==> config.mk <==
export PLATFORM = asap7
export DESIGN_NAME = toy_fetch_unit_flat
export DESIGN_NICKNAME = d
export VERILOG_FILES = /design/src/rtl/toy_fetch_unit_if.sv /design/src/rtl/toy_fetch_unit.sv /design/src/flat_wrapper.sv
export SDC_FILE = /design/constraint.sdc
export NUM_CORES = 1
export LEC_CHECK = 0
export BUFFER_PORTS_ARGS = -buffer_cell BUFx4_ASAP7_75t_R
export CELL_PAD_IN_SITES_DETAIL_PLACEMENT = 0
export CELL_PAD_IN_SITES_GLOBAL_PLACEMENT = 1
export CORE_ASPECT_RATIO = 0.5
export CORE_MARGIN = 2
export CORE_UTILIZATION = 40
export CORNER = BC
export DETAILED_ROUTE_END_ITERATION = 7
export HOLD_SLACK_MARGIN = 15.0
export PLACE_DENSITY_LB_ADDON = 0.3
export SLEW_MARGIN = 5
export SYNTH_ARGS = -nofsm -noshare
export SYNTH_HDL_FRONTEND = slang
export SYNTH_SLANG_ARGS = --single-unit
==> constraint.sdc <==
# times in ps, capacitances in fF
create_clock -name clk -period 230 [get_ports clk]
set_input_delay 23 -clock clk [delete_from_list [all_inputs] [get_ports clk]]
set_output_delay 23 -clock clk [all_outputs]
set_load 0.5 [all_outputs]
==> src/rtl/toy_fetch_unit_if.sv <==
// toy_fetch_unit_if: bundles the instruction-memory read port and the
// opcode/operand issue port of the toy fetch unit.
//
// Handshakes:
//   imem:  the fetch unit raises imem_req with imem_addr and holds both until
//          imem_ack=1; imem_rdata is consumed on that same edge.
//   issue: the fetch unit raises instr_valid with opcode/operand held stable;
//          the instruction retires on the edge where instr_valid=1 and
//          instr_ready=1. carry/zero are meaningful only on that edge.
//
// Modports:
//   master - the fetch unit (drives req/addr, opcode/operand/valid)
//   slave  - memory + datapath side (drives ack/rdata, ready, flags)
interface toy_fetch_unit_if #(
  parameter int PC_W = 8
);
  logic              imem_req;
  logic [PC_W-1:0]   imem_addr;
  logic              imem_ack;
  logic [PC_W+3:0]   imem_rdata;
  logic [3:0]        opcode;
  logic [PC_W-1:0]   operand;
  logic              instr_valid;
  logic              instr_ready;
  logic              carry;
  logic              zero;

  modport master (
    output imem_req, imem_addr, opcode, operand, instr_valid,
    input  imem_ack, imem_rdata, instr_ready, carry, zero
  );

  modport slave (
    input  imem_req, imem_addr, opcode, operand, instr_valid,
    output imem_ack, imem_rdata, instr_ready, carry, zero
  );
endinterface

==> src/rtl/toy_fetch_unit.sv <==
// toy_fetch_unit: instruction sequencer for the toy accumulator CPU.
// Fetches one instruction at a time from instruction memory, presents it to
// the decoder, and on retirement resolves the next PC (JMP/BCC/BNE or PC+1).
// Fetching opcode 4'b0111 halts the unit until reset.
//
// Ports:
//   clk, rst_n  - rising-edge clock, asynchronous active-low reset
//   start       - leave IDLE and begin fetching from pc (ignored elsewhere)
//   bus         - toy_fetch_unit_if.master (imem req/ack, issue valid/ready,
//                 carry/zero flags)
//   pc          - current program counter
//   illegal     - sticky, set when the illegal opcode is fetched
//   retired     - saturating count of retired instructions
//   state_dbg   - current FSM state (0 IDLE, 1 FETCH, 2 ISSUE, 3 HALT)
module toy_fetch_unit #(
  parameter int PC_W  = 8,
  parameter int RET_W = 16
) (
  input  logic             clk,
  input  logic             rst_n,
  input  logic             start,
  toy_fetch_unit_if.master bus,
  output logic [PC_W-1:0]  pc,
  output logic             illegal,
  output logic [RET_W-1:0] retired,
  output logic [1:0]       state_dbg
);

  typedef enum logic [1:0] {
    S_IDLE  = 2'd0,
    S_FETCH = 2'd1,
    S_ISSUE = 2'd2,
    S_HALT  = 2'd3
  } state_t;

  localparam logic [3:0] OP_JMP = 4'b0000;
  localparam logic [3:0] OP_ILL = 4'b0111;
  localparam logic [3:0] OP_BCC = 4'b1010;
  localparam logic [3:0] OP_BNE = 4'b1011;

  state_t           state_q, state_d;
  logic [PC_W-1:0]  pc_q, pc_d;
  logic [RET_W-1:0] ret_q, ret_d;
  logic [3:0]       opc_q, opc_d;
  logic [PC_W-1:0]  opr_q, opr_d;
  logic             req_q, req_d;
  logic             valid_q, valid_d;
  logic             ill_q, ill_d;

  logic [3:0]       fetched_opc;
  logic             take_branch;

  assign fetched_opc = bus.imem_rdata[PC_W+3:PC_W];

  // Flags are only looked at here, and this term is only used on the
  // retire edge, so flag activity during the wait has no effect.
  assign take_branch = (opc_q == OP_JMP) ||
                       ((opc_q == OP_BCC) && !bus.carry) ||
                       ((opc_q == OP_BNE) && !bus.zero);

  always_comb begin
    state_d = state_q;
    pc_d    = pc_q;
    ret_d   = ret_q;
    opc_d   = opc_q;
    opr_d   = opr_q;
    req_d   = req_q;
    valid_d = valid_q;
    ill_d   = ill_q;

    case (state_q)
      S_IDLE: begin
        if (start) begin
          state_d = S_FETCH;
          req_d   = 1'b1;
        end
      end

      S_FETCH: begin
        if (bus.imem_ack) begin
          opc_d = fetched_opc;
          opr_d = bus.imem_rdata[PC_W-1:0];
          req_d = 1'b0;
          if (fetched_opc == OP_ILL) begin
            state_d = S_HALT;
            ill_d   = 1'b1;
          end else begin
            state_d = S_ISSUE;
            valid_d = 1'b1;
          end
        end
      end

      S_ISSUE: begin
        if (bus.instr_ready) begin
          pc_d    = take_branch ? opr_q : pc_q + PC_W'(1);
          if (ret_q != '1) begin
            ret_d = ret_q + RET_W'(1);
          end
          valid_d = 1'b0;
          // Go straight back to fetching: req rises in the first FETCH cycle.
          req_d   = 1'b1;
          state_d = S_FETCH;
        end
      end

      S_HALT: begin
        req_d   = 1'b0;
        valid_d = 1'b0;
      end

      default: begin
        state_d = S_IDLE;
        req_d   = 1'b0;
        valid_d = 1'b0;
      end
    endcase
  end

  always_ff @(posedge clk or negedge rst_n) begin
    if (!rst_n) begin
      state_q <= S_IDLE;
      pc_q    <= '0;
      ret_q   <= '0;
      opc_q   <= '0;
      opr_q   <= '0;
      req_q   <= 1'b0;
      valid_q <= 1'b0;
      ill_q   <= 1'b0;
    end else begin
      state_q <= state_d;
      pc_q    <= pc_d;
      ret_q   <= ret_d;
      opc_q   <= opc_d;
      opr_q   <= opr_d;
      req_q   <= req_d;
      valid_q <= valid_d;
      ill_q   <= ill_d;
    end
  end

  // imem_addr comes straight from the pc register, so it is registered too.
  assign bus.imem_req    = req_q;
  assign bus.imem_addr   = pc_q;
  assign bus.opcode      = opc_q;
  assign bus.operand     = opr_q;
  assign bus.instr_valid = valid_q;
  assign pc              = pc_q;
  assign illegal         = ill_q;
  assign retired         = ret_q;
  assign state_dbg       = state_q;

endmodule

==> src/flat_wrapper.sv <==
// flat-port wrapper written by rule: the top's interface ports become plain ports
module toy_fetch_unit_flat 
#(
  parameter int PC_W  = 8,
  parameter int RET_W = 16
)
  (clk, rst_n, start, pc, illegal, retired, state_dbg, bus_imem_req, bus_imem_addr, bus_opcode, bus_operand, bus_instr_valid, bus_imem_ack, bus_imem_rdata, bus_instr_ready, bus_carry, bus_zero);
  toy_fetch_unit_if #(.PC_W(PC_W)) bus_i ();
  input  logic clk;
  input  logic rst_n;
  input  logic start;
  output logic [PC_W-1:0] pc;
  output logic illegal;
  output logic [RET_W-1:0] retired;
  output logic [1:0] state_dbg;
  output wire logic [$bits(bus_i.imem_req)-1:0] bus_imem_req;
  output wire logic [$bits(bus_i.imem_addr)-1:0] bus_imem_addr;
  output wire logic [$bits(bus_i.opcode)-1:0] bus_opcode;
  output wire logic [$bits(bus_i.operand)-1:0] bus_operand;
  output wire logic [$bits(bus_i.instr_valid)-1:0] bus_instr_valid;
  input wire logic [$bits(bus_i.imem_ack)-1:0] bus_imem_ack;
  input wire logic [$bits(bus_i.imem_rdata)-1:0] bus_imem_rdata;
  input wire logic [$bits(bus_i.instr_ready)-1:0] bus_instr_ready;
  input wire logic [$bits(bus_i.carry)-1:0] bus_carry;
  input wire logic [$bits(bus_i.zero)-1:0] bus_zero;
  assign bus_imem_req = bus_i.imem_req;
  assign bus_imem_addr = bus_i.imem_addr;
  assign bus_opcode = bus_i.opcode;
  assign bus_operand = bus_i.operand;
  assign bus_instr_valid = bus_i.instr_valid;
  assign bus_i.imem_ack = bus_imem_ack;
  assign bus_i.imem_rdata = bus_imem_rdata;
  assign bus_i.instr_ready = bus_instr_ready;
  assign bus_i.carry = bus_carry;
  assign bus_i.zero = bus_zero;
  toy_fetch_unit #(.PC_W(PC_W), .RET_W(RET_W)) u_core (.clk(clk), .rst_n(rst_n), .start(start), .bus(bus_i), .pc(pc), .illegal(illegal), .retired(retired), .state_dbg(state_dbg));
endmodule
==> asap7_excerpts/config.mk <==
# Excerpt of asap7/config.mk
# A value set with ?= is a default, which the design's own settings replace.
export DONT_USE_CELLS          = *x1p*_ASAP7* *xp*_ASAP7*
export DONT_USE_CELLS          += SDF* ICG*
export MIN_ROUTING_LAYER       ?= M2
export MIN_CLK_ROUTING_LAYER   ?= M4
export MAX_ROUTING_LAYER       ?= M7
==> asap7_excerpts/tech.lef <==
# Excerpt of asap7/lef/asap7_tech_1x_201209.lef
LAYER M1
  TYPE ROUTING ;
  DIRECTION VERTICAL ;
  PITCH 0.036 ;
  WIDTH 0.018 ;
END M1
LAYER M2
  TYPE ROUTING ;
  DIRECTION HORIZONTAL ;
  WIDTH 0.018 ;
  PITCH 0.045 0.036 ;
END M2
LAYER M3
  TYPE ROUTING ;
  DIRECTION VERTICAL ;
  PITCH 0.036 ;
  WIDTH 0.018 ;
END M3
LAYER M4
  TYPE ROUTING ;
  DIRECTION HORIZONTAL ;
  PITCH 0.048 ;
  WIDTH 0.024 ;
END M4
LAYER M5
  TYPE ROUTING ;
  DIRECTION VERTICAL ;
  PITCH 0.048 ;
  WIDTH 0.024 ;
END M5
LAYER M6
  TYPE ROUTING ;
  DIRECTION HORIZONTAL ;
  PITCH 0.064 ;
  WIDTH 0.032 ;
END M6
LAYER M7
  TYPE ROUTING ;
  DIRECTION VERTICAL ;
  PITCH 0.064 ;
  WIDTH 0.032 ;
  TYPE ROUTING ;
  DIRECTION VERTICAL ;
END M7
# Excerpt of asap7/lef/asap7sc7p5t_28_R_1x_220121a.lef
SITE asap7sc7p5t
  CLASS CORE ;
  SIZE 0.054 BY 0.270 ;
END asap7sc7p5t
==> asap7_excerpts/setRC.tcl <==
# Excerpt of asap7/setRC.tcl
# Resistance in kohm and capacitance in fF, per um of wire. Final timing uses extracted values instead.
set_layer_rc -layer M2 -resistance 4.62311E-02 -capacitance 1.84542E-01
set_layer_rc -layer M3 -resistance 3.63251E-02 -capacitance 1.53955E-01
set_layer_rc -layer M4 -resistance 2.03083E-02 -capacitance 1.89434E-01
set_layer_rc -layer M5 -resistance 1.93005E-02 -capacitance 1.71593E-01
set_layer_rc -layer M6 -resistance 1.18619E-02 -capacitance 1.76146E-01
set_layer_rc -layer M7 -resistance 1.25311E-02 -capacitance 1.47030E-01
set_wire_rc -signal -resistance 3.23151E-02 -capacitance 1.73323E-01
set_wire_rc -clock -resistance 5.13971E-02 -capacitance 1.44549E-01
==> asap7_excerpts/cells.lib <==
/* Excerpt of the cell library that the flow read, with its values unchanged. Cells: for some kinds
   of gate, the type with the most instances after synthesis of run 1. It also covers part of the
   worst setup path after synthesis of run 1. Delay tables are given for some arcs of that path, cut
   to the rows and columns near its slews and loads. All files have the units and conditions of the
   first. Everything else is left out. */
/* asap7/lib/NLDM/asap7sc7p5t_AO_RVT_FF_nldm_211120.lib.gz */
library (asap7sc7p5t_AO_RVT_FF_nldm_211120) {
  delay_model : table_lookup;
  capacitive_load_unit (1,ff);
  leakage_power_unit : "1pW";
  time_unit : "1ps";
  voltage_unit : "1V";
  input_threshold_pct_fall : 50;
  input_threshold_pct_rise : 50;
  nom_temperature : 0;
  nom_voltage : 0.77;
  output_threshold_pct_fall : 50;
  output_threshold_pct_rise : 50;
  slew_lower_threshold_pct_fall : 10;
  slew_lower_threshold_pct_rise : 10;
  slew_upper_threshold_pct_fall : 90;
  slew_upper_threshold_pct_rise : 90;
  operating_conditions (PVT_0P77V_0C) {
    process : 1;
    temperature : 0;
    voltage : 0.77;
  }
  cell (AO21x1_ASAP7_75t_R) {
    area : 0.08748;
    leakage_power () {
      value : 82.0151;
    }
    pin (Y) {
      direction : output;
      function : "(A1 * A2) + (B)";
      max_capacitance : 46.08;
    }
    pin (A1) {
      direction : input;
      capacitance : 0.620008;
    }
    pin (A2) {
      direction : input;
      capacitance : 0.634173;
    }
    pin (B) {
      direction : input;
      capacitance : 0.634463;
    }
  }
}
/* asap7/lib/NLDM/asap7sc7p5t_INVBUF_RVT_FF_nldm_220122.lib.gz */
library (asap7sc7p5t_INVBUF_RVT_FF_nldm_211120) {
  cell (INVx1_ASAP7_75t_R) {
    area : 0.04374;
    leakage_power () {
      value : 32.6162;
    }
    pin (Y) {
      direction : output;
      function : "!A";
      max_capacitance : 46.08;
    }
    pin (A) {
      direction : input;
      capacitance : 0.683716;
    }
  }
}
/* asap7/lib/NLDM/asap7sc7p5t_SIMPLE_RVT_FF_nldm_211120.lib.gz */
library (asap7sc7p5t_SIMPLE_RVT_FF_nldm_250407) {
  lu_table_template (delay_template_7x7) {
    variable_1 : input_net_transition;
    variable_2 : total_output_net_capacitance;
  }
  cell (NOR2x1_ASAP7_75t_R) {
    area : 0.08748;
    cell_leakage_power : 45.8729;
    leakage_power () {
      value : 45.8729;
    }
    pin (Y) {
      direction : output;
      function : "(!A * !B)";
      max_capacitance : 46.08;
    }
    pin (A) {
      direction : input;
      capacitance : 1.08944;
    }
    pin (B) {
      direction : input;
      capacitance : 1.10419;
    }
  }
  cell (OR4x1_ASAP7_75t_R) {
    area : 0.10206;
    pin (Y) {
      direction : output;
      function : "(A) + (B) + (C) + (D)";
      max_capacitance : 46.08;
      timing () {
        related_pin : "D";
        timing_sense : positive_unate;
        timing_type : combinational;
        cell_fall (delay_template_7x7) {
          index_1 ("20, 40");
          index_2 ("1.44, 2.88, 5.76");
          values ( \
            "30.6621, 35.3639, 43.2724", \
            "33.0999, 37.8695, 45.8455" \
          );
        }
      }
    }
    pin (A) {
      direction : input;
      capacitance : 0.65693;
    }
    pin (B) {
      direction : input;
      capacitance : 0.613645;
    }
    pin (C) {
      direction : input;
      capacitance : 0.612334;
    }
    pin (D) {
      direction : input;
      capacitance : 0.630443;
    }
  }
  cell (OR5x1_ASAP7_75t_R) {
    area : 0.11664;
    pin (Y) {
      direction : output;
      function : "(A) + (B) + (C) + (D) + (E)";
      max_capacitance : 46.08;
      timing () {
        related_pin : "C";
        timing_sense : positive_unate;
        timing_type : combinational;
        cell_fall (delay_template_7x7) {
          index_1 ("20, 40, 80");
          index_2 ("1.44, 2.88, 5.76");
          values ( \
            "35.6496, 40.7989, 49.2955", \
            "38.9704, 44.1566, 52.6885", \
            "43.9765, 49.3429, 58.0988" \
          );
        }
      }
      timing () {
        related_pin : "E";
        timing_sense : positive_unate;
        timing_type : combinational;
        cell_fall (delay_template_7x7) {
          index_1 ("20, 40, 80");
          index_2 ("1.44, 2.88");
          values ( \
            "36.968, 42.1233", \
            "39.3605, 44.5211", \
            "42.4702, 47.7857" \
          );
        }
      }
    }
    pin (A) {
      direction : input;
      capacitance : 0.56734;
    }
    pin (B) {
      direction : input;
      capacitance : 0.522478;
    }
    pin (C) {
      direction : input;
      capacitance : 0.520474;
    }
    pin (D) {
      direction : input;
      capacitance : 0.52088;
    }
    pin (E) {
      direction : input;
      capacitance : 0.561649;
    }
  }
  cell (XNOR2x1_ASAP7_75t_R) {
    area : 0.17496;
    pin (Y) {
      direction : output;
      function : "(A * B) + (!A * !B)";
      max_capacitance : 46.08;
      timing () {
        related_pin : "B";
        timing_sense : non_unate;
        timing_type : combinational;
        cell_rise (delay_template_7x7) {
          index_1 ("5, 10, 20");
          index_2 ("0.72, 1.44, 2.88");
          values ( \
            "7.48955, 9.42992, 13.1912", \
            "8.69749, 10.626, 14.3929", \
            "10.4827, 12.7339, 16.782" \
          );
        }
      }
    }
    pin (A) {
      direction : input;
      capacitance : 1.68122;
    }
    pin (B) {
      direction : input;
      capacitance : 1.69924;
    }
  }
}
/* asap7/lib/NLDM/asap7sc7p5t_SEQ_RVT_FF_nldm_220123.lib */
library (asap7sc7p5t_SEQ_RVT_FF_nldm_220123) {
  lu_table_template (delay_template_7x7) {
    variable_1 : input_net_transition;
    variable_2 : total_output_net_capacitance;
  }
  cell (DFFASRHQNx1_ASAP7_75t_R) {
    area : 0.37908;
    leakage_power () {
      value : 190.671;
    }
    pin (QN) {
      direction : output;
      function : "IQN";
      max_capacitance : 46.08;
      timing () {
        related_pin : "CLK";
        timing_sense : non_unate;
        timing_type : rising_edge;
        cell_fall (delay_template_7x7) {
          index_1 ("5, 10");
          index_2 ("2.88, 5.76");
          values ( \
            "46.7566, 56.3899", \
            "48.2945, 57.9249" \
          );
        }
      }
    }
    pin (CLK) {
      direction : input;
      capacitance : 0.503152;
    }
    pin (D) {
      direction : input;
      capacitance : 0.623429;
    }
    pin (RESETN) {
      direction : input;
      capacitance : 0.802909;
    }
    pin (SETN) {
      direction : input;
      capacitance : 1.16446;
    }
    ff (IQN,IQNN) {
      clear : "!SETN";
      clocked_on : "CLK";
      next_state : "!D";
      preset : "!RESETN";
    }
  }
}
# --- Use of the excerpt's cells after synthesis of run 1 ---
synth_cell_usage:
  columns: ["cell_type", "count", "area_um2"]
  rows:
  - ["INVx1", 45, 1.968]
  - ["DFFASRHQNx1", 41, 15.542]
  - ["AO21x1", 17, 1.487]
  - ["NOR2x1", 16, 1.400]
  - ["OR4x1", 6, 0.612]
  - ["OR5x1", 4, 0.467]
  - ["XNOR2x1", 2, 0.350]
  - ["other types (21)", 103, 11.008]
  - ["all cells", 234, 32.834]

# --- Cell delays on the worst setup path before layout of run 1 ---
# No wires, ideal clock.
synth_path_start:
  path_kind: "flip-flop to flip-flop"
  launch_clk_at_ps: 0.0
synth_path_arcs:
  columns: ["cell_type", "pins", "edge_in_out", "input_transition_ps", "fanout", "load_cap_fF", "arc_delay_ps", "t_out_ps"]
  rows:
  - ["DFFASRHQNx1", "CLK to QN", "rise to fall", 0.0, 5, 4.39, 50.3, 50.3]
  - ["OR5x1", "C to Y", "fall to fall", 34.0, 7, 4.38, 47.6, 97.9]
  - ["OR5x1", "E to Y", "fall to fall", 30.0, 3, 2.63, 42.4, 140.3]
  - ["OR4x1", "D to Y", "fall to fall", 21.4, 1, 1.70, 31.7, 172.0]
  - ["XNOR2x1", "B to Y", "fall to rise", 15.4, 1, 0.62, 9.4, 181.3]
synth_path_end:
  arrival_time_ps: 181.3
  required_time_ps: 214.8
  path_slack_ps: 33.5

==> results of run 1 <==
-- power breakdown --
group	total [W]	switching [W]	internal [W]	leakage [nW]
sequential	0.000395	0.0000785	0.000316	4.66
clock	0.000155	0.0000865	0.0000689	0.511
combinational	0.000389	0.000153	0.000237	19.5
total	0.000939	0.000318	0.000622	24.7
-- layer usage --
layer / up-vias / global-route usage [%]
M5: 0 / 2.082
M1: 983 / -
M4: 46 / 2.341
M3: 152 / 10.35
M2: 1342 / 11.11
M6: 0 / 0
M7: - / 0
-- worst max-delay path: stages (launching register included) --
cell	delay [ps]
DFFASRHQNx1	53
OR5x1	49
OR5x1	44
OR4x1	32
XNOR2x1	10
-- Yosys cell counts (all sizes together), types with 5 or more instances --
cell type,count
DFFASRHQN,41
AOI211,7
AOI21,9
INV,45
BUF,17
NOR2,16
OA21,5
OR4,9
XNOR2,10
AND3,9
NAND2,9
AO21,17
OR3,15
-- logic make-up after synthesis --
| kind of cell | share of synthesized area (%) |
|---|---|
| buf+inv | 9.858 |
| flops | 47.34 |
| simple gates | 21.67 |
| other cells | 0.1332 |
| compound gates | 16.03 |
| xor+xnor | 4.973 |
-- flip-flops by register name (all words and copies together), names as in the netlist --
| name | cells |
|---|---|
| u_core.bus.instr_valid | 1 |
| u_core.bus.imem_addr | 8 |
| u_core.retired | 16 |
| u_core.state_dbg | 2 |
| u_core.bus.operand | 8 |
| u_core.bus.opcode | 4 |
| u_core.illegal | 1 |
| u_core.bus.imem_req | 1 |
-- worst max path at each step --
stage | startpoint | end | cells past startpoint
after floorplan | u_core.retired[2] | u_core.retired[14] | 4
after global placement | u_core.retired[1] | u_core.retired[14] | 4
after detailed placement | u_core.retired[3] | u_core.retired[14] | 4
after CTS | u_core.retired[3] | u_core.retired[14] | 4
after global routing | u_core.retired[3] | u_core.retired[14] | 4
final | u_core.retired[3] | u_core.retired[14] | 4
-- final cells by class --
class / instances / area, um2 / share of cell area (%)
repair buffers: 106 / 9.798 / 21.68
flip-flops and latches: 41 / 15.54 / 34.40
well taps: 46 / 1.341 / 2.969
clock buffers: 8 / 0.7290 / 1.613
inverters: 45 / 1.968 / 4.356
tie cells: 41 / 1.793 / 3.969
multi-input cells: 130 / 14.01 / 31.01
-- per-stage QoR --
| stage | cell area, um2 | instances | setup WS, ps | total power, W |
|---|---|---|---|---|
| 2_1_floorplan | 34.58 | 274 | 33.47 | 0.0006105 |
| 3_3_place_gp | 42.19 | 378 | 33.88 | 0.0007790 |
| 3_5_place_dp | 42.19 | 378 | 30.13 | 0.0007835 |
| 4_1_cts | 45.18 | 417 | 28.96 | 0.0009488 |
| 5_1_grt | 45.18 | 417 | 23.38 | 0.0009794 |
| 6_report | 45.18 | 417 | 28.31 | 0.0009394 |
==> out/metrics.yaml, run 1 <==
hold-worst-slack_ps: 18.97
synth_area_um2: 32.83
m2Wirelength_um: 274
synth.largest_area_cell: "DFFASRHQNx1"
fillers: 442
dieHeight_um: 10.41
end_kind: "flip-flop"
clk_pin_slew_ps: 17
worst_pin_slew_ps: 142.7
route.m3.wl_um: 357
grt_use_total_pct: 5.296
top_layer: "M5"
ys.warnings.count: 1
grt_pass1_vias: 2414
crit_arrival_ps: 231
routed_wl_um: 747
avgSynthCellArea_um2: 0.1403
drc_errors: 0
area_growth_syn_to_layout_pct: 37.61
max_freq_mhz: 4958
start_kind: "flip-flop"
clkLatencyLatePin_ps: 42
start_util_pct: 41.49
row_count: 23
fin_crit_sh_pct: 87.69
slew_viol_final: 0
dr.pass1.iters: 4
cts-root-buf: "BUFx4"
timing.final.crit_period_ps: 201.7
dp.final_hpwl_um: 563.8
max_slew_margin_pct: 55.41
cts_inserted_buffers: 5
viasPerCell: 6.050
core-area_um2: 79.14
synth_top_area_share_pct: 47.34
synthCells: 234
cts_setup_buffers: 0
final_common_cell: "BUFx4"
worstHoldPathCells: 4
r2r-end: "u_core.retired[14]"
drtIter0Drc: 38
rrSetupSlack_ps: 28
vias: 2523
setup_viol: 0
ys_top_cells_by_area: "DFFASRHQNx1, INVx1, AO21x1"
die_w_um: 16.81
cap_violations: 0
io_pins: 68
p_leak_nw: 24.70
clock_sinks: 41
reg2regPathDepth: 4
rr_startpoint: "u_core.retired[3]"
wl_per_cell_um: 1.791
diodes: 0
hold_path_class: "input pin to flip-flop"
min-delay-start: "bus_instr_ready"
htreeDepth: 2
fin_nets: 389
yosys_register_bits: 41
finalHoldViolations: 0
final_cell_mix: "BUFx4, INVx1, DFFASRHQNx1, TIEHIx1, BUFx2"
ys_async_sr_fraction_pct: 100.0
wl_m4_um: 74
cts-resized-gates: 0
synth_cell_types: 28
cp_max_fo: 7
grt_pass1_wl_um: 1208
rsz0062_at_grt: "false"
ant_nets: 0
powerDensity_mw_per_mm2: 20790
setup_tns_ps: 0
timing_worst_setup_path_type: "flip-flop to flip-flop"
cp_data_required_time_ps: 259
hold_buffers: 31
utilization_pct: 57.09
ir_drop_mv: 7.169
synth_flop_cell: "DFFASRHQNx1"
seq_area_frac_synth_pct: 47.34
clock_path_buffers: 2
grt_max_degree: 42
port_buffers: 67
status: "finished, final reports clean"
min_to: "u_core.bus.instr_valid"
grt_overflow: 0
die-area_um2: 174.9
clock_skew_ps: 2.608
cts_tree: "done"
drive_gt1_share_pct: 37.74
gp_congestion: 0.5137
Power figures use the tool's default switching activity.
==> inputs of run 2 (changes only) <==
GPL_ROUTABILITY_DRIVEN = 1   (was not set)
REMOVE_ABC_BUFFERS = 1   (was not set)
SKIP_LAST_GASP = 1   (was not set)
==> run 2 against run 1 <==
  * Sequential power barely moved
  * Combinational power barely moved
  * Clock power rose by 30%
  * Global-route usage fell by 0.23 points
  * Critical path depth rose by 2
  * Cell area rose by 0.87%
  * Sequential cell count did not move
  * Maximum frequency fell by 0.74%
  * Core utilization rose by 0.50 points
  * Count of clock-buffer cells in the layout did not move
  * Wire length fell by 3.5%
  * Cell count rose by 0.24%
  * Critical path type unchanged
==> out/metrics.yaml, run 2 (synthesized netlist as in run 1, its figures left out) <==
status: "finished, final reports clean"
ant_nets: 0
crit_path_frequent_cell: "NAND2x1"
multi_input_area_um2: 14.01
grt_max_degree: 42
row_count: 23
vias: 2545
hold_path_class: "input pin to flip-flop"
start_util_pct: 41.49
clock_skew_ps: 2.286
drc_errors: 0
powerDensity_mw_per_mm2: 21590
preCtsSetupSlack_ps: 30.25
fin_ws_ps: 26.82
area_growth_syn_to_layout_pct: 38.81
end_kind: "flip-flop"
cap_violations: 0
finalHoldViolations: 0
die-area_um2: 174.9
top_layer: "M5"
core-area_um2: 79.14
max_slew_margin_pct: 55.66
diodes: 0
dieHeight_um: 10.41
fin_nets: 390
gp_congestion: 0.5163
m2Wirelength_um: 251
p_leak_nw: 25.12
largest_reg_flops: 16
path_cells: "NAND2x1 > OR2x2 > BUFx3 > OR5x1 > NAND2x1 > OA21x2"
setup_tns_ps: 0
clkLatencyLatePin_ps: 42
clk_pin_slew_ps: 18
crit_family: "simple AND/OR/NAND/NOR gates"
grt_pass1_wl_um: 1166
clock_path_buffers: 2
start_kind: "flip-flop"
cts_inserted_buffers: 5
cts-root-buf: "BUFx4"
setup_viol: 0
grt_pass1_vias: 2496
rsz0062_at_grt: "false"
final_common_cell: "BUFx4"
fillers: 425
cts_tree: "done"
drive_gt1_share_pct: 37.90
p_total_w: 0.0009840
max_freq_mhz: 4922
dp.final_hpwl_um: 552.8
dr.pass1.iters: 4
max_stage_delay_ps: 54
critPathBufInv: 1
htreeDepth: 2
drtIter0Drc: 64
cts_setup_buffers: 0
crit_path_top_delay_cell: "DFFASRHQNx1"
io_pins: 68
die_w_um: 16.81
worst_pin_slew_ps: 141.9
cp_data_required_time_ps: 259
viasPerCell: 6.089
crit_arrival_ps: 232
placed_cell_area_um2: 42.19
regArea_um2: 15.54
routed_wl_um: 721
fin_crit_sh_pct: 88.34
fin_area_um2: 45.58
timing_worst_setup_path_type: "flip-flop to flip-flop"
port_buffers: 67
grt_use_total_pct: 5.069
ir_drop_mv: 8.184
timing.final.crit_period_ps: 203.2
final_cell_mix: "BUFx4, INVx1, DFFASRHQNx1, TIEHIx1, BUFx2"
clock_sinks: 41
wl_m4_um: 52
slew_viol_final: 0
cp_max_fo: 12
route.m3.wl_um: 364
wl_per_cell_um: 1.725
grt_overflow: 0
==> run 2: cell type report <==
type	instances	share of cell area, %
flip-flops and latches	41	34.10
multi-input cells	130	30.74
repair buffers	107	21.66
inverters	45	4.319
tie cells	41	3.935
well taps	46	2.943
clock buffers	8	2.303
==> run 2: tightest hold or removal path, cell delays in order <==
cell    delay [ps]
BUFx2           10
BUFx4           17
BUFx2           13
AO21x1          14
==> run 2: through the flow <==
stage | cells | utilization, % | hold slack (ps)
6_report | 418 | 57.59 | 21.44
5_1_grt | 418 | 57.59 | 20.19
4_1_cts | 417 | 57.50 | 15.76
3_5_place_dp | 378 | 53.32 | 38.02
3_3_place_gp | 378 | 53.32 | 37.48
2_1_floorplan | 257 | - | 6.097
==> run 2: where the power goes <==
part	leakage [nW]	switching, W	internal, W	total [W]
logic	19.6	0.000153	0.000237	0.000390
registers	4.66	0.0000759	0.000316	0.000392
clock network	0.881	0.0000858	0.000116	0.000202
total	25.1	0.000315	0.000669	0.000984
==> run 2: what timing repair did <==
| action | in CTS | in global routing |
|---|---|---|
| gates resized for setup | 0 | 0 |
| endpoints found under the hold margin | 58 | 1 |
| hold buffers | 31 | 1 |
==> run 2: final timing paths <==
kind                                         from                endpoint  slack [ps]  cells after the start
setup / recovery              u_core.state_dbg[0]       u_core.retired[4]          27                      6
hold / removal                  bus_imem_rdata[2]   u_core.bus.operand[2]          21                      4
setup reg to reg              u_core.state_dbg[0]       u_core.retired[4]          27                      6
hold reg to reg            u_core.bus.instr_valid  u_core.bus.instr_valid          40                      1
max in group asynchronous                   rst_n      u_core.retired[15]         168                      3
min in group asynchronous                   rst_n   u_core.bus.operand[2]          28                      3
==> run 2: metal layers <==
metal  GRT usage (%)  vias to the layer above
M5             2.363                        0
M2             9.765                     1351
M4             1.784                       61
M6                 0                        0
M1                 -                      985
M3             10.75                      148
M7                 0                        -
==> inputs of run 3 (changes only) <==
CORE_UTILIZATION = 42   (was 40)
RECOVER_POWER = 25   (was not set)
==> run 3 against run 2 <==
  * Worst hold slack got worse by 3.2 ps
  * Global-route usage grew 0.24 points
  * Clock skew is 0.35 ps higher
  * Cell area down 0.19%
  * Largest power group unchanged
==> out/metrics.yaml, run 3 (synthesized netlist as in run 1, its figures left out) <==
start_util_pct: 44.51
io_pins: 68
diodes: 0
grt_pass1_vias: 2416
vias: 2541
drc_errors: 0
wl_per_cell_um: 1.730
cts_tree: "done"
htreeDepth: 2
max_freq_mhz: 5006
grt_pass1_wl_um: 1145
cp_data_required_time_ps: 260
grt_overflow: 0
worst_pin_slew_ps: 151.9
fin_nets: 389
die-area_um2: 169.2
gp_congestion: 0.5392
crit_path_frequent_cell: "OR5x1"
fin_ws_ps: 30.26
clock_path_buffers: 2
largest_reg_flops: 16
status: "finished, final reports clean"
hold_buffers: 31
grt_max_degree: 42
clock_sinks: 41
cts_setup_buffers: 0
rsz0062_at_grt: "false"
final_common_cell: "BUFx4"
finalHoldViolations: 0
port_buffers: 67
fin_area_um2: 45.49
slew_viol_final: 0
dp.final_hpwl_um: 550.8
path_cells: "OR5x1 > OR5x1 > OR4x1 > XNOR2x1"
dieHeight_um: 10.25
clk_pin_slew_ps: 17
start_kind: "flip-flop"
max_stage_delay_ps: 53
preCtsSetupSlack_ps: 32.09
routed_wl_um: 718
crit_path_top_delay_cell: "DFFASRHQNx1"
clock_skew_ps: 2.636
row_count: 22
p_leak_nw: 25.11
drtIter0Drc: 105
max_slew_margin_pct: 52.52
core-area_um2: 73.77
crit_arrival_ps: 230
end_kind: "flip-flop"
final_cell_mix: "BUFx4, INVx1, DFFASRHQNx1, TIEHIx1, BUFx2"
timing_worst_setup_path_type: "flip-flop to flip-flop"
cts-root-buf: "BUFx4"
dr.pass1.iters: 4
viasPerCell: 6.123
cap_violations: 0
p_total_w: 0.0009904
setup_viol: 0
cp_max_fo: 7
crit_family: "simple AND/OR/NAND/NOR gates"
setup_tns_ps: 0
area_growth_syn_to_layout_pct: 38.54
ant_nets: 0
fin_crit_sh_pct: 86.84
fillers: 428
timing.final.crit_period_ps: 199.7
cts-resized-gates: 0
hold_path_class: "input pin to flip-flop"
cts_inserted_buffers: 5
die_w_um: 16.50
ir_drop_mv: 6.967
placed_cell_area_um2: 42.14
grt_use_total_pct: 5.306
powerDensity_mw_per_mm2: 21770
drive_gt1_share_pct: 37.74
clkLatencyLatePin_ps: 42
critPathBufInv: 0
run 3: cell types whose count changed in the layout (fill, tap and decap cells not counted), sizes merged:
cell  delta
BUF      -1
run 3: metal layers:
layer	vias to the layer above	track usage, %	wire, um
M7	-	0	0
M6	0	0	0
M5	0	2.327	49
M4	53	2.248	71
M3	157	11.16	356
M2	1348	10.16	240
M1	983	-	-
run 3: final timing paths:
path / startpoint / to / slack [ps] / depth (start not counted)
max in group asynchronous: rst_n / u_core.bus.operand[0] / 166 / 3
setup / recovery: u_core.retired[1] / u_core.retired[14] / 30 / 4
hold / removal: bus_instr_ready / u_core.bus.instr_valid / 18 / 4
hold reg to reg: u_core.bus.instr_valid / u_core.bus.instr_valid / 39 / 1
min in group asynchronous: rst_n / u_core.retired[13] / 23 / 3
setup reg to reg: u_core.retired[1] / u_core.retired[14] / 30 / 4
run 3: final cells by class:
type	count	area, um2	share of cell area, %
tie cells	41	1.793	3.942
clock buffers	8	1.094	2.404
inverters	45	1.968	4.327
flip-flops and latches	41	15.54	34.17
well taps	44	1.283	2.821
multi-input cells	130	14.01	30.80
repair buffers	106	9.798	21.54
run 3: worst register-to-register path, delay by kind of cell, from the launching register on:
kind	cells	stage delay, ps
xor gates and xnor gates	1	10
and+or+nand+nor	3	126
DFF	1	53
run 3: power breakdown:
group	switching (W)	internal [W]	total [W]
registers	0.0000773	0.000316	0.000393
logic	0.000152	0.000237	0.000389
clock network	0.0000879	0.000120	0.000208
run 3: metrics by stage:
stage                     hold WS [ps]  util, %  instances
final                            18.20    61.66        415
after global routing             17.90    61.66        415
after CTS                        16.94    61.66        415
after detailed placement         37.78    57.11        376
after global placement           38.50    57.11        376
after floorplan                  6.097        -        257
